==> src/rtl/shift_sequencer.sv <==
// Byte-serial shift/rotate engine: one 8-bit funnel stage produces one result byte per cycle.
// Optional macro SHIFT_SEQ_ZERO_BYPASS_EN: zero-amount requests skip the RUN phase.

module shift_funnel8 (
  input  logic [7:0] a,
  input  logic [7:0] b,
  input  logic [3:0] n,
  output logic [7:0] y
);
  assign y = 8'({a, b} >> n);
endmodule

module shift_sequencer #(
  parameter int BYTES = 4
) (
  input  logic                         clk,
  input  logic                         nrst,
  input  logic                         in_valid,
  output logic                         in_ready,
  input  logic [8*BYTES-1:0]           in_data,
  input  logic [$clog2(8*BYTES)-1:0]   in_amt,
  input  logic [1:0]                   in_op,
  output logic                         out_valid,
  input  logic                         out_ready,
  output logic [8*BYTES-1:0]           out_data
);
  localparam int W  = 8 * BYTES;
  localparam int AW = $clog2(W);
  localparam int JW = $clog2(BYTES);
  localparam int KW = AW - 3;

  typedef enum logic [1:0] {IDLE, RUN, DONE} state_t;
  typedef enum logic [1:0] {OP_LSR, OP_ASR, OP_LSL, OP_ROR} op_t;

  state_t         state_q, state_d;
  op_t            op_q, op_d;
  logic [W-1:0]   data_q, data_d;
  logic [W-1:0]   out_q, out_d;
  logic [KW-1:0]  k_q, k_d;
  logic [2:0]     s_q, s_d;
  logic [JW-1:0]  j_q, j_d;

  int             a_idx, b_idx;
  logic [7:0]     fun_a, fun_b, fun_y;
  logic [3:0]     fun_n;

  // Byte i of the latched operand, with out-of-range indices resolved by the op's fill rule.
  function automatic logic [7:0] src_byte(input logic [W-1:0] d, input op_t op, input int idx);
    int widx;
    widx = ((idx % BYTES) + BYTES) % BYTES;
    if (op == OP_ROR)                 return d[8*widx +: 8];
    else if (idx >= 0 && idx < BYTES) return d[8*idx +: 8];
    else if (op == OP_ASR)            return {8{d[W-1]}};
    else                              return 8'h00;
  endfunction

  always_comb begin
    if (op_q == OP_LSL) begin
      a_idx = int'(j_q) - int'(k_q);
      b_idx = a_idx - 1;
      fun_n = 4'd8 - {1'b0, s_q};
    end else begin
      b_idx = int'(j_q) + int'(k_q);
      a_idx = b_idx + 1;
      fun_n = {1'b0, s_q};
    end
    fun_a = src_byte(data_q, op_q, a_idx);
    fun_b = src_byte(data_q, op_q, b_idx);
  end

  shift_funnel8 u_funnel (
    .a (fun_a),
    .b (fun_b),
    .n (fun_n),
    .y (fun_y)
  );

  always_comb begin
    state_d = state_q;
    op_d    = op_q;
    data_d  = data_q;
    out_d   = out_q;
    k_d     = k_q;
    s_d     = s_q;
    j_d     = j_q;
    case (state_q)
      IDLE: begin
        if (in_valid) begin
          data_d  = in_data;
          op_d    = op_t'(in_op);
          k_d     = in_amt[AW-1:3];
          s_d     = in_amt[2:0];
          j_d     = '0;
          out_d   = '0;
          state_d = RUN;
`ifdef SHIFT_SEQ_ZERO_BYPASS_EN
          if (in_amt == '0) begin
            out_d   = in_data;
            state_d = DONE;
          end
`endif
        end
      end
      RUN: begin
        out_d[8*j_q +: 8] = fun_y;
        j_d = j_q + 1'b1;
        if (j_q == JW'(BYTES - 1)) begin
          j_d     = '0;
          state_d = DONE;
        end
      end
      DONE: begin
        if (out_ready) state_d = IDLE;
      end
      default: state_d = IDLE;
    endcase
  end

  always_ff @(posedge clk or negedge nrst) begin
    if (!nrst) begin
      state_q <= IDLE;
      op_q    <= OP_LSR;
      data_q  <= '0;
      out_q   <= '0;
      k_q     <= '0;
      s_q     <= '0;
      j_q     <= '0;
    end else begin
      state_q <= state_d;
      op_q    <= op_d;
      data_q  <= data_d;
      out_q   <= out_d;
      k_q     <= k_d;
      s_q     <= s_d;
      j_q     <= j_d;
    end
  end

  assign in_ready  = (state_q == IDLE);
  assign out_valid = (state_q == DONE);
  assign out_data  = out_q;

endmodule
==> config.mk <==
export PLATFORM = ihp-sg13g2
export DESIGN_NAME = shift_sequencer
export DESIGN_NICKNAME = d
export VERILOG_FILES = /design/src/rtl/shift_sequencer.sv
export SDC_FILE = /design/constraint.sdc
export NUM_CORES = 1
export LEC_CHECK = 0
export ABC_AREA = 1
export ABC_CLOCK_PERIOD_IN_PS = 5000
export BUFFER_PORTS_ARGS = -buffer_cell sg13g2_buf_2
export CORE_MARGIN = 24
export CORE_UTILIZATION = 62
export CTS_BUF_LIST = sg13g2_buf_16
export DETAILED_ROUTE_END_ITERATION = 8
export PLACE_DENSITY_LB_ADDON = 0.25
export SLEW_MARGIN = 20
export SYNTH_ARGS = -nofsm -noshare
export SYNTH_HDL_FRONTEND = slang
export SYNTH_SLANG_ARGS = --single-unit
==> constraint.sdc <==
create_clock -name clk -period 5 [get_ports clk]
set_input_delay 0.5 -clock clk [delete_from_list [all_inputs] [get_ports clk]]
set_output_delay 0.5 -clock clk [all_outputs]
set_load 0.005 [all_outputs]
# == Word-level counts from Yosys, hierarchy flattened ==
# Cells that the tools add are included.
# word_totals
regBits,75
inputBits,43
word_cells,69
output_inout_bits,34
# op_classes
order_cmp,4
shifts,7
n_eq_ne,9
add_sub_neg,9
bitwise,4
reduce_logical,11
mux,18
# ops
operator,count
32-bit two-way mux,3
"32-bit by 1-bit greater-or-equal comparator with 1-bit output, second input constant",2
"32-bit by 4-bit < comparator with 1-bit output, second input constant",2
32-bit one-hot mux with 2 select lines,1
32-bit by 32-bit variable part select with 8-bit output,2
32-bit by 6-bit variable part select with 8-bit output,2
8-bit two-way mux,5
5-bit negation with 34-bit output,1
"8-bit by 34-bit variable shift with 32-bit output, first input constant",1
8-bit by 34-bit variable part select with 32-bit output,1
32-bit bitwise mux,1
16-bit by 4-bit >> shifter with 8-bit output,1
"3-bit by 4-bit adder with 5-bit output, second input constant",2
2-bit two-way mux,5
"2-bit == test, second input constant",4
2-bit OR reduction,4
2-bit one-hot mux with 3 select lines,1
"3-bit by 1-bit adder with 4-bit output, second input constant",1
1-bit bitwise AND,4
"2-bit by 1-bit == test with 1-bit output, second input constant",2
4-bit two-way mux,1
"2-bit != test, second input constant",2
2-bit one-hot mux with 2 select lines,1
2-bit AND reduction,2
10 further kinds,11

# == Depth between registers and ports, before layout ==
# depth
word_depth,14
depth_mapped,20
depth_no_buf,19

# == By module ==
# Synthesis repeated with hierarchy kept, for this count alone.
# unflattened
cells_unflattened,548
area_unflattened_um2,8121.3
# modules_own_cells
module,seq_area_each_um2,cells_each,area_per_inst_um2,instances
shift_sequencer,3674.2,412,6871.1,1
shift_funnel8,0.0,136,1250.1,1

# == Least setup slack after synthesis ==
# Ideal clock, no wire load.
# synth_timing
kind,register to register
from,register j_q[1]
to,"register out_q[10], in the netlist out_data[10]"
t_required_ns,4.880
path_stages_with_launch,19
synth_period_minus_slack_ns,1.637
arrival_ns,1.517
slack_ns,3.363
setup_ns,0.120
n_path_buf,3
cell_sequence,dfrbpq_1 > buf_16 > xor2_1 > nand2_2 > nand3_1 > nand2_2 > nand2_2 > buf_8 > nand2_2 > buf_8 > nand2_2 > nand3_1 > nand3_1 > nand3_1 > a21o_1 > nand2_1 > nand3_1 > nand3_1 > nand2_1
# synth_via
elab_chain_cells,13
elab_cells_between_ends,36
classes_between,add/sub: 7; order compare: 4; shift: 7; mux: 8; bitwise: 4; reduce/logical: 6
# synth_lines
element,line_no,source
from (decl),41,"logic [JW-1:0] j_q, j_d;"
from (signal assigned),135,j_q <= j_d;
2-bit by 2-bit subtractor with 3-bit output / 2-bit by 2-bit adder with 3-bit output (equally long branches),"59, 63",
3-bit by 2-bit subtractor with 4-bit output / 3-bit by 1-bit adder with 4-bit output (equally long branches),"60, 64",
32-bit two-way mux,58,if (op_q == OP_LSL) begin
2-bit OR reduction (no source line),--,
1-bit bitwise AND (no source line),--,
3-bit by 4-bit adder with 5-bit output,50,widx = ((idx % BYTES) + BYTES) % BYTES;
1-bit bitwise AND (no source line),--,
32-bit by 6-bit variable part select with 8-bit output,51,if (op == OP_ROR) return d[8*widx +: 8];
8-bit two-way mux,51,
16-bit by 4-bit >> shifter with 8-bit output,10,"assign y = 8'({a, b} >> n);"
8-bit by 34-bit variable part select with 32-bit output,105,out_d[8*j_q +: 8] = fun_y;
32-bit bitwise mux *,105,
32-bit one-hot mux with 2 select lines *,86,case (state_q)
to (signal assigned),132,out_q <= out_d;
to (decl),38,"logic [W-1:0] out_q, out_d;"
# Mark *: on every way between the ends. The rest lies on a longest branch, timed or not.
# A chain may end at the register's enable or synchronous reset.

# == Worst setup path after layout ==
# layout_timing
from,register j_q[1]
to,"register out_q[12], in the netlist out_data[12]"
# Same word-level chain as after synthesis.

==> results.toml <==
[yosys]
yosysSeqAreaShare_pct = 45.3
syn-instance-count = 565
synth_common_cells = "nand3_1 (156), nand2_1 (149), dfrbpq_1 (75)"
yosys_warnings = 1
synthXorXnorAreaFrac_pct = 0.716
synth_comb_area_leader = "simple AND/OR/NAND/NOR gates"
synth.area.top_cells = "dfrbpq_1 (45%), nand3_1 (17%), nand2_1 (13%)"
synth-simple-area-share_pct = 37.5
ys.flop_type = "dfrbpq_1"
avgSynthCellArea_um2 = 14.3
synth_top_cell_by_area = "dfrbpq_1"
syn-cell-area_um2 = 8100
muxShareOfSynthArea_pct = 5.15
synth_top_area_share_pct = 45.3
synth_compound_area_share_pct = 4.28
ys_ff_latch = 75
yosysMostFrequentCell = "nand3_1"
synth_fp_nets = 608
synth_cell_types = 27

[clocking]
path_clk_slew_ns = 0.02
cts_buffers = 17
clkSinkCount = 75
root_buffer = "buf_16"
clock_latency_ns = 0.22
cts_buffer_depth = 2
ctsResizeCount = 0
postCtsSetupBuffers = 0
cts_hold_buf = 0
cts_tree = "done"
cts_max_level = 4

[routing]
wl_per_cell_um = 26.0
wl_metal2_um = 9300
drtAntennaViolNets = 0
first_iter_violations = 359
route.metal3.wl_um = 7320
via_count = 4390
wl_um = 17700
wl_metal4_um = 985
viasPerCell = 6.46
drc_errors = 0
drtPass1Iterations = 5

[setup_path]
r2r_cells = 18
cp-start-kind = "flop"
worstPathRequired_ns = 5.10
crit_fanout = 8
path_class = "reg2reg"
reg2reg_to = "out_data[12]"
cp_data_arrival_time_ns = 2.46
rr_startpoint = "j_q[1]"
crit_path_end_kind = "flop"
r2r_setup_slack_ns = 2.64

[worst_hold_path]
worstHoldEndpoint = "out_data[12]"
hp-start = "out_data[12]"
hold_class = "reg2reg"
holdPathStages = 2

[sta]
rsz0062_at_grt = "no"
fin_skew_ns = 0.0193
layout_min_cycle_time_ns = 2.36
hold_violations = 0
max_freq_ghz = 0.423
slew_violations = 0
drv_fanout = 1
tightest_slew_ns = 0.447
tns_ns = 0
relSlewSlack_pct = 82.2
setup_viol = 0
min_period_over_period_pct = 47.3

[grt]
grt_usage_pct = 9.31
busiest_layer = "Metal2"
grt_pass1_vias = 4384
grt_use_metal2_pct = 24.1
grt_max_degree = 17
grtUsagemetal3_pct = 13.7
use_metal4_pct = 0.690
grt_pass1_wl_um = 28200
grt_overflow = 0
grt_antenna_before_repair = 0

[cells_and_area]
finalNetCount = 720
antenna_cells = 0
fill_cells = 557
drive_above_1_share_pct = 17.1
layout.cells.non_filler = 680
area_growth_pct = 17.8

[placed_design]
dpl.cell_count = 658
place_congestion = 0.506
hpwl_um = 13200
port-buffer-count = 76

[floorplan]
initial_core_util_pct = 64.7
die_y_um = 162
core_um2 = 12500
num_io_pins = 77
die_x_um = 162
dieArea_um2 = 26400
fp-row-count = 29
well_tap_count = 0

[flow_run]
maxCapViolCount = 0

[outcome]
violations = "max-fanout violations"
outcome = "finished with violations"
## how the worst max path moves through the flow
stage / startpoint / to / slack [ns] / depth (start not counted)
2_1_floorplan: j_q[1] / out_data[10] / 3.36 / 18
3_3_place_gp: j_q[1] / out_data[12] / 2.82 / 18
3_5_place_dp: j_q[1] / out_data[12] / 2.72 / 18
4_1_cts: j_q[1] / out_data[28] / 2.68 / 18
5_1_grt: j_q[1] / out_data[12] / 2.41 / 18
6_report: j_q[1] / out_data[12] / 2.64 / 18
## final cells by class
cell class | instances | area [um^2] | share of cell area [%]
Timing Repair Buffer | 121 | 1020 | 10.6
Clock buffer | 17 | 771 | 8.08
Inverter | 31 | 192 | 2.02
Clock inverter | 5 | 27.2 | 0.285
Sequential cell | 75 | 3670 | 38.5
Multi-Input combinational cell | 431 | 3860 | 40.5
## layout by cell type (no fill, tap or decap)
master	count
buf_16	17
nor2b_1	1
nand2_2	15
o21ai_1	13
dfrbpq_1	75
xnor2_1	2
mux2_1	23
nand2b_1	6
nand3_1	156
inv_8	1
nand2_1	149
buf_1	45
inv_2	3
nor2_1	32
nor2_2	2
and2_1	1
nand2b_2	1
inv_1	31
inv_4	1
a21o_1	3
a21oi_1	21
buf_2	76
nor3_1	3
nand3b_1	1
xor2_1	2
## stage by stage
step	util, %	setup WS, ns	cell area, um^2	hold slack, ns
3_3_place_gp	69.8	2.82	8750	0.282
2_1_floorplan	-	3.36	8100	0.279
6_report	76.2	2.64	9540	0.291
3_5_place_dp	69.8	2.72	8750	0.285
5_1_grt	76.2	2.41	9540	0.304
4_1_cts	76.2	2.68	9540	0.294
## flip-flops by register name (all words and copies together) (netlist names)
signal / flops
s_q: 3
data_q: 32
out_data: 32
op_q: 2
state_q: 2
k_q: 2
j_q: 2
## worst max-delay path: stages (launching register included)
cell and delay, ns:
dfrbpq_1 0.26, xnor2_1 0.17, nand2_1 0.06, nand3_1 0.22, nand2_2 0.07, nand2_2 0.14, nand2_2 0.08, buf_1 0.16
buf_1 0.18, nand2_1 0.08, nand3_1 0.05, nand3_1 0.12, nand3_1 0.09, nand3_1 0.15, nand2_1 0.08, nand2_1 0.05
nand3_1 0.11, nand3_1 0.14, nand2_1 0.05
## metal layers
metal   part of all wire, %  vias up
Metal1                    -     2179
Metal2                   53     2024
Metal3                   41      179
Metal5                 0.34        -
Metal4                  5.6        8
## cell families (layout without fill, tap and decap cells)
kind of cell | after synthesis | in the layout
XOR/XNOR | 4 | 4
AND/OR/NAND/NOR | 367 | 367
multiplexers | 23 | 23
buffers and inverters | 59 | 174
flip-flops | 75 | 75
AO/OA/AOI/OAI | 37 | 37
Power is left out: the tool's default activity adds up to more than one toggle a clock period on the data nets, which glitch-free logic cannot reach.
